### src/rtl/pcpi_div_arbiter.sv
// Two-port round-robin arbiter sharing one PCPI divider, with a hung-divider timeout.
// Optional feature macro: DIV_ARB_ZERO_BYPASS_EN (answer divide-by-zero locally).

module pcpi_div_arbiter #(
    parameter int TIMEOUT_CYCLES = 64
) (
    input  logic        clk,
    input  logic        reset,
    input  logic        req0_valid,
    input  logic [31:0] req0_insn,
    input  logic [31:0] req0_rs1,
    input  logic [31:0] req0_rs2,
    output logic        req0_wr,
    output logic [31:0] req0_rd,
    output logic        req0_wait,
    output logic        req0_ready,
    input  logic        req1_valid,
    input  logic [31:0] req1_insn,
    input  logic [31:0] req1_rs1,
    input  logic [31:0] req1_rs2,
    output logic        req1_wr,
    output logic [31:0] req1_rd,
    output logic        req1_wait,
    output logic        req1_ready,
    output logic        div_valid,
    output logic [31:0] div_insn,
    output logic [31:0] div_rs1,
    output logic [31:0] div_rs2,
    input  logic        div_wr,
    input  logic [31:0] div_rd,
    input  logic        div_wait,
    input  logic        div_ready,
    output logic        err_timeout
);

    typedef enum logic [1:0] {S_IDLE, S_ISSUE, S_RESP, S_HOLDOFF} state_t;

    localparam logic [15:0] CNT_LAST = 16'(TIMEOUT_CYCLES - 1);

    function automatic logic is_div(input logic valid, input logic [31:0] insn);
        return valid && (insn[6:0] == 7'b0110011) && (insn[31:25] == 7'b0000001) && insn[14];
    endfunction

    state_t      r_state, w_nstate;
    logic        r_grant, w_ngrant, r_last;
    logic [15:0] r_cnt;
    logic [1:0]  r_wait, w_wait_nxt;
    logic        r_err;
    logic [31:0] r_insn, r_rs1, r_rs2, r_rd;
    logic        r_wr;
    logic [1:0]  w_elig;
    logic        w_any, w_win, w_bypass, w_limit;
    logic [31:0] w_win_insn, w_win_rs1, w_win_rs2, w_bypass_rd;
    logic        w_unused;

    assign w_unused    = div_wait;
    assign w_elig      = {is_div(req1_valid, req1_insn), is_div(req0_valid, req0_insn)};
    assign w_any       = |w_elig;
    assign w_win       = (&w_elig) ? ~r_last : w_elig[1];
    assign w_win_insn  = w_win ? req1_insn : req0_insn;
    assign w_win_rs1   = w_win ? req1_rs1 : req0_rs1;
    assign w_win_rs2   = w_win ? req1_rs2 : req0_rs2;
    assign w_limit     = (r_cnt == CNT_LAST);
    assign w_bypass_rd = w_win_insn[13] ? w_win_rs1 : 32'hFFFF_FFFF;
`ifdef DIV_ARB_ZERO_BYPASS_EN
    assign w_bypass    = (w_win_rs2 == 32'd0);
`else
    assign w_bypass    = 1'b0;
`endif

    always_comb begin
        w_nstate = r_state;
        w_ngrant = r_grant;
        case (r_state)
            S_IDLE: begin
                if (w_any) begin
                    w_ngrant = w_win;
                    w_nstate = w_bypass ? S_RESP : S_ISSUE;
                end
            end
            S_ISSUE:   if (div_ready || w_limit) w_nstate = S_RESP;
            S_RESP:    w_nstate = S_HOLDOFF;
            default:   w_nstate = S_IDLE;
        endcase
    end

    // The granted port waits while in flight; the just-served port's stale valid is ignored.
    always_comb begin
        w_wait_nxt = 2'b00;
        for (int n = 0; n < 2; n++) begin
            w_wait_nxt[n] = ((w_nstate == S_ISSUE) && (w_ngrant == n[0]))
                         || (w_elig[n]
                             && !((w_nstate == S_RESP) && (w_ngrant == n[0]))
                             && !(((r_state == S_RESP) || (r_state == S_HOLDOFF)) && (r_grant == n[0])));
        end
    end

    always_ff @(posedge clk) begin
        if (reset) begin
            r_state <= S_IDLE;
            r_grant <= 1'b0;
            r_last  <= 1'b1;
            r_cnt   <= '0;
            r_wait  <= '0;
            r_err   <= 1'b0;
        end else begin
            r_state <= w_nstate;
            r_grant <= w_ngrant;
            r_wait  <= w_wait_nxt;
            r_err   <= (r_state == S_ISSUE) && !div_ready && w_limit;
            if (r_state == S_IDLE)
                r_cnt <= '0;
            else if ((r_state == S_ISSUE) && !div_ready && !w_limit)
                r_cnt <= r_cnt + 16'd1;
            if (r_state == S_RESP)
                r_last <= r_grant;
        end
    end

    // Request and result payload; outputs are gated by state, so no reset is needed here.
    always_ff @(posedge clk) begin
        if ((r_state == S_IDLE) && w_any) begin
            r_insn <= w_win_insn;
            r_rs1  <= w_win_rs1;
            r_rs2  <= w_win_rs2;
            r_wr   <= w_bypass;
            r_rd   <= w_bypass_rd;
        end else if (r_state == S_ISSUE) begin
            if (div_ready) begin
                r_wr <= div_wr;
                r_rd <= div_rd;
            end else if (w_limit) begin
                r_wr <= 1'b0;
                r_rd <= '0;
            end
        end
    end

    assign div_valid   = (r_state == S_ISSUE);
    assign div_insn    = div_valid ? r_insn : '0;
    assign div_rs1     = div_valid ? r_rs1 : '0;
    assign div_rs2     = div_valid ? r_rs2 : '0;
    assign req0_ready  = (r_state == S_RESP) && !r_grant;
    assign req1_ready  = (r_state == S_RESP) && r_grant;
    assign req0_wr     = req0_ready & r_wr;
    assign req1_wr     = req1_ready & r_wr;
    assign req0_rd     = req0_ready ? r_rd : '0;
    assign req1_rd     = req1_ready ? r_rd : '0;
    assign req0_wait   = r_wait[0];
    assign req1_wait   = r_wait[1];
    assign err_timeout = r_err;

endmodule

### config.mk
export PLATFORM = asap7
export DESIGN_NAME = pcpi_div_arbiter
export DESIGN_NICKNAME = d
export VERILOG_FILES = /design/src/rtl/pcpi_div_arbiter.sv
export SDC_FILE = /design/constraint.sdc
export NUM_CORES = 1
export LEC_CHECK = 0
export ABC_AREA = 1
export ABC_CLOCK_PERIOD_IN_PS = 310
export BUFFER_PORTS_ARGS = -buffer_cell BUFx2_ASAP7_75t_R
export CORE_MARGIN = 1.2
export CORE_UTILIZATION = 36
export CORNER = TC
export DETAILED_ROUTE_END_ITERATION = 8
export GPL_TIMING_DRIVEN = 0
export MAX_ROUTING_LAYER = M5
export SETUP_SLACK_MARGIN = 10.0
export SYNTH_ARGS = -nofsm -noshare
export SYNTH_HDL_FRONTEND = slang
export SYNTH_SLANG_ARGS = --single-unit
### constraint.sdc
# times in ps, capacitances in fF
create_clock -name clk -period 310 [get_ports clk]
set_clock_uncertainty 5 [all_clocks]
set_input_delay 46.5 -clock clk [delete_from_list [all_inputs] [get_ports clk]]
set_output_delay 46.5 -clock clk [all_outputs]
set_load 2 [all_outputs]
# == Word-level counts from Yosys, hierarchy flattened ==
# Index checks and enable logic that the tools add are counted.
# totals
register_bits,152
latchBits,0
mem_bits_rw,0
rom_bits,0
in_bits,231
output_inout_bits,168
word_cells,90
n_memories,0
# op_classes
add_sub_neg,1
multipliers,0
div,0
n_lt_le_gt_ge,0
n_eq_ne,10
shift,0
mux,21
bitwise,5
reduce_logical,42
# op_table
operator,n
$mux 32,13
$logic_and 1x1->1,22
$add 16x1->16 const B,1
$eq 16x6->1 const B,1
$eq 7x1->1 const B,2
$eq 7x6->1 const B,2
$logic_not 1->1,7
$eq 2x2->1 const B,3
$pmux 2 s3,1
$reduce_and 2->1,3
$mux 1,5
$eq 2x1->1 const B,2
$logic_or 1x1->1,4
$mux 2,2
$reduce_bool 2->1,2
$reduce_or 2->1,2
$not 1->1,3
$reduce_bool 3->1,1
$and 1x1->1,2
$logic_not 2->1,1

# == Depth between registers and ports, before layout ==
# Gate-level depths: netlist of run 1.
# logic_depth
ltp_word,14
mapped_depth,12
mapped_depth_nobuf,10

# == Worst setup path after synthesis of run 1 ==
# OpenSTA, ideal clock, no wires.
# synth_path
path_kind,reg2reg
from,register r_cnt[2]
to,register r_rd[21]
setup_time_ps,21.3
arrival_ps,270.2
required_ps,283.7
path_slack_ps,13.4
path_stages_with_launch,11
period_less_slack_ps,296.6
path_cell_list,DFFHQNx1 -> NOR2x1 -> NAND2x1 -> NOR2x1 -> NAND3x1 -> AOI21x1 -> BUFx3 -> BUFx3 -> NOR3x1 -> NOR2x1 -> OAI21x1
# synth_via
elab_chain_cells,3
# synth_rtl
element,line_no,rtl
from (decl),46,logic [15:0] r_cnt;
from (signal assigned),114,r_cnt <= r_cnt + 16'd1;
$eq 16x6->1,63,assign w_limit = (r_cnt == CNT_LAST);
$reduce_bool 3->1 (no line),-,
$reduce_and 2->1 (no line),-,
to (signal assigned),127,r_rd <= w_bypass_rd;
to (signal assigned),131,r_rd <= div_rd;
to (decl),49,"logic [31:0] r_insn, r_rs1, r_rs2, r_rd;"
# No other way between the ends.
# A chain may end at the register's enable or synchronous reset.

# == Worst setup path in the final report of run 1 ==
# layout_path
from,register r_state[1]
to,output div_rs2[4]
# layout_via
elab_chain_cells,2
# layout_rtl
element,line_no,rtl
from (decl),44,"state_t r_state, w_nstate;"
from (signal assigned),107,r_state <= w_nstate;
$eq 2x1->1,139,assign div_valid = (r_state == S_ISSUE);
$mux 32,142,assign div_rs2 = div_valid ? r_rs2 : '0;
to (decl),28,"output logic [31:0] div_rs2,"
# No other way between the ends.

==> out/metrics.yaml, run 1 <==
grt.busiest_layer: "M2"
grt_pass1_wl_um: 7240
cts_buffers: 17
synth_area_leader_cell: "DFFHQNx1"
place.gp.congestion: 0.632
critPathKind: "flip-flop to primary output"
root_buffer: "BUFx4"
cts_tree: "built"
syn_to_final_growth_pct: 66.1
maxSlewViolCount: 0
h-tree-depth: 4
drtIter0Drc: 191
wire_per_inst_um: 2.50
hpwl_um: 3570
multi_input_comb_area_um2: 86.3
die_h_um: 22.0
clock_path_buffers: 2
ir_drop_mv: 4.03
num-nets-final: 2211
p_leak_uw: 0.284
hp-class: "input pin to flip-flop"
min_period_over_period: 1.14
core_um2: 381
fin_cells: 2137
synthesis.yosys.warnings: 1
whs_ps: 5.09
crit_fanout: 5
avgSynthCellArea_um2: 0.119
rsz0062_at_grt: "yes"
diodes: 0
yosysMostFrequentCell: "NOR2x1"
cp.arrival_ps: 302
pre_cts_slack_ps: -37.0
clkSinkCount: 152
dieArea_um2: 486
grtUsagem3: 0.241
syn_area_um2: 139
slew_headroom: 0.650
setup-violations-final: 244
reg2reg_from: "r_state[1]"
synthCells: 1170
fillerInstances: 1846
ys_seq_area_frac: 0.319
grt_max_degree: 17
hp-start: "reset"
viasPerCell: 6.58
drt_wl_total_um: 5330
pin_count: 399
synth_commonest_cells: "NOR2x1, DFFHQNx1, INVx1"
clkLatencyLatePin_ps: 88
layout-drive-gt1-share: 0.521
start_kind: "flip-flop"
power.density_nw_per_um2: 6850
layout_setup_ws_ps: -43.3
violations: "negative setup slack"
synthDistinctLibCells: 26
initial_core_util: 0.365
grt_overflow: 0
die_w_um: 22.0
end_kind: "primary output"
synth_top_area_share: 0.319
post-place-cells: 1711
ys.flop_type: "DFFHQNx1"
use_m2: 0.263
seqCellArea_um2: 44.3
critPathLaunch: "r_state[1]"
hold_viol_final: 0
worst_pin_slew_ps: 112
ys_ff_latch: 152
synth_fp_nets: 1401
cap_viol_max_count: 0
drc: 0
period_needed_ps: 353
grt_pass1_vias: 13000
grt_use_total: 0.157
outcome: "finished with violations"
rows: 72
grt_use_m4: 0.0545
io_buffer_count: 397
synth_area_leaders: "DFFHQNx1, NOR2x1, OAI21x1"
crit_required_ps: 259
vias: 14100
clkTransAtPathRegs_ps: 19
fmax_mhz: 2830
drtPass1Iterations: 3
async_flop_share: 0
ant_nets: 0
[layout by cell type (no fill, tap or decap), types with 2 or more instances in the layout]
cell type / count
NOR3x1: 43
BUFx4f: 12
INVx4: 4
BUFx2: 587
INVx3: 2
INVx1: 135
BUFx12f: 46
DFFHQNx1: 152
NOR2x1: 206
NAND3x1: 2
NOR3x2: 9
INVx5: 3
BUFx24: 6
AND3x1: 115
NAND2x1: 65
AND2x2: 32
BUFx4: 3
AO22x1: 16
OAI22x1: 48
AO21x1: 37
AOI21x1: 28
NAND2x2: 4
BUFx10: 19
OA21x2: 25
NOR2x2: 51
NAND3x2: 2
BUFx3: 123
OAI21x1: 105
BUFx6f: 103
[power by group]
part	internal (uW)	switching, uW
logic	128	99.7
clock network	482	244
registers	608	17.4
total	1220	361
[cell type report]
class / instances / share of cell area
well taps: 144 / 0.0182
multi-input cells: 795 / 0.374
plain buffers: 82 / 0.0594
clock buffers: 30 / 0.0305
repair buffers: 787 / 0.295
repair inverters: 2 / 0.00101
inverters: 143 / 0.0287
flip-flops and latches: 152 / 0.192
clock inverters: 2 / 0.000758
[through the flow]
stage	instance area (um2)	util	TNS, ps	power [uW]
2_1_floorplan	139	-	0	731
3_3_place_gp	172	0.452	-2848	801
3_5_place_dp	172	0.452	-3144	802
4_1_cts	210	0.551	-5268	1570
5_1_grt	231	0.605	-8705	1610
6_report	231	0.605	-6024	1580
[logic make-up after synthesis]
| logic type | count (synthesis) | synth area share |
|---|---|---|
| flops | 152 | 0.319 |
| simple gates | 533 | 0.367 |
| compound gates | 260 | 0.220 |
| buf+inv | 225 | 0.0942 |
[worst max-delay path, cell delays in order, from the launching register on]
cell and delay [ps]:
DFFHQNx1 60, BUFx6f 26, INVx5 9, NOR2x2 23, INVx4 14, BUFx6f 22, BUFx12f 20, NOR2x1 13
BUFx3 21
[sequential cells by signal, indices dropped and copies added (netlist names)]
register and count:
r_grant 1, r_last 1, r_rs2 32, r_wr 1
err_timeout 1, r_rd 32, r_rs1 32, r_state 2
r_cnt 16, r_insn 32, r_wait 2
[final timing paths]
| path | endpoint | slack, ps | cells after the start |
|---|---|---|---|
| hold reg to reg | r_insn[13] | 48 | 1 |
| hold / removal | r_state[0] | 5 | 4 |
| setup reg to reg | r_rd[21] | -21 | 13 |
| setup / recovery | div_rs2[4] | -43 | 8 |
[routing by layer]
layer  share of wire  wire length (um)
M2              0.36              1930
M3              0.47              2500
M4              0.13               676
M5             0.041               220
M6                 0                 0
M7                 0                 0
[what timing repair did]
action | 4_1_cts | 5_1_grt
setup endpoints to repair | 238 | 294
pin swaps | 13 | 49
setup buffers | 16 | 48
gates resized for setup | 240 | 291
hold buffers | 292 | 1
endpoints found under the hold margin | 116 | 1
gates cloned | 8 | 30
Power figures use the tool's default switching activity.
==> run 2, diff against run 1 <==
CORE_ASPECT_RATIO = 2   (was not set)
==> out/metrics.yaml, run 2 (same netlist as run 1, synthesis figures left out) <==
drtIter0Drc: 89
reg2reg_to: "r_cnt[11]"
vias: 12800
pre_cts_slack_ps: -40.0
grt_use_total: 0.151
drt_wl_total_um: 4920
wire_per_inst_um: 2.42
finish.instance_area_um2: 208
crit_fanout: 6
drtPass1Iterations: 3
syn_to_final_growth_pct: 50.0
critPathKind: "flip-flop to primary output"
ant_nets: 0
min_path_cells: 4
h-tree-depth: 4
grt_overflow: 0
power.density_nw_per_um2: 7540
hp-start: "req1_rs1[7]"
whs_ps: 0.603
cts_buffers: 17
viasPerCell: 6.31
clock_path_buffers: 2
start_kind: "flip-flop"
setup-violations-final: 169
rsz0062_at_grt: "yes"
layout-drive-gt1-share: 0.455
ir_drop_mv: 5.38
reg2reg_from: "r_state[1]"
clkTransAtPathRegs_ps: 19
num-nets-final: 2049
layout_setup_ws_ps: -27.7
root_buffer: "BUFx8"
rows: 102
place.gp.congestion: 0.625
grt_pass1_wl_um: 6990
die_w_um: 16.3
critPathLaunch: "r_state[1]"
end_kind: "primary output"
io_buffer_count: 397
pin_count: 399
cts_tree: "built"
die_h_um: 30.2
core_um2: 381
finalSetupTns_ps: -2343
crit_required_ps: 259
final_common_cell: "BUFx2"
final_util: 0.548
worst_pin_slew_ps: 104
hp-class: "input pin to flip-flop"
diodes: 0
maxSlewViolCount: 0
dieArea_um2: 492
clkLatencyLatePin_ps: 82
regToRegSetupSlack_ps: -13
p_leak_uw: 0.230
hpwl_um: 3710
min_period_over_period: 1.09
hold_viol_final: 0
fmax_mhz: 2960
grt_pass1_vias: 12300
drc: 0
grt_max_degree: 17
mostFrequentLayoutCells: "BUFx2, NOR2x1, DFFHQNx1"
dpl-instance-area_um2: 174
cp.arrival_ps: 286
initial_core_util: 0.365
clkSinkCount: 152
outcome: "finished with violations"
period_needed_ps: 338
cap_viol_max_count: 0
reg2regPathDepth: 11
hold_path_end: "r_rs1[7]"
violations: "negative setup slack"
slew_headroom: 0.674
run 2: cell types whose count changed in the layout (fill, tap and decap cells not counted), moves of 5 or more:
| cell | before | now |
|---|---|---|
| BUFx10 | 19 | 1 |
| BUFx12f | 46 | 14 |
| BUFx16f | 0 | 16 |
| BUFx2 | 587 | 501 |
| BUFx24 | 6 | 1 |
| BUFx3 | 123 | 130 |
| BUFx6f | 103 | 51 |
| NOR2x1 | 206 | 236 |
| NOR2x2 | 51 | 19 |
| NOR3x1 | 43 | 52 |
| NOR3x2 | 9 | 0 |
run 2: report_power, final:
group / internal [uW] / total [uW] / switching [uW]
registers: 610 / 625 / 15.2
logic: 111 / 200 / 88.6
clock network: 440 / 746 / 307
run 2: through the flow:
stage | instances | power, uW
floorplan | 1170 | 731
global placement | 1771 | 800
detailed placement | 1771 | 801
CTS | 2016 | 1580
global route | 2035 | 1610
finish | 2035 | 1570
run 2: layout make-up:
class / count / area [um2]
Timing Repair Buffer: 630 / 50.2
Fill cell: 1993 / 172
Tap cell: 204 / 5.95
Clock buffer: 19 / 5.95
Timing Repair inverter: 1 / 0.0875
Clock inverter: 13 / 2.33
Inverter: 143 / 6.55
Buffer: 80 / 10.4
Multi-Input combinational cell: 793 / 82.7
Sequential cell: 152 / 44.3
run 2: routing by layer:
layer,wire length (um),share of wire,GRT usage
M5,199,0.040,0.0328
M6,0,0,-
M3,2460,0.50,0.250
M4,587,0.12,0.0539
M7,0,0,-
M2,1670,0.34,0.227
run 2: worst max-delay path: stages (launching register included):
cell and delay [ps]:
DFFHQNx1 57, BUFx6f 28, NOR2x2 20, BUFx6f 30, BUFx6f 22, AND3x1 24, BUFx3 21
run 2: timing repair:
item | in CTS | in global routing
pin swaps | 12 | 7
resized for setup | 208 | 101
gates cloned | 6 | 8
hold buffers | 186 | 1
endpoints found under the hold margin | 60 | 1
endpoints found under the setup margin | 247 | 271
setup buffers | 21 | 13
run 2: worst max path at each step:
stage,cells after the start,endpoint
floorplan,10,r_rd[21]
global placement,12,r_rd[22]
detailed placement,12,r_rd[22]
CTS,6,req1_rd[28]
global route,6,req1_rd[25]
finish,6,req1_rd[25]
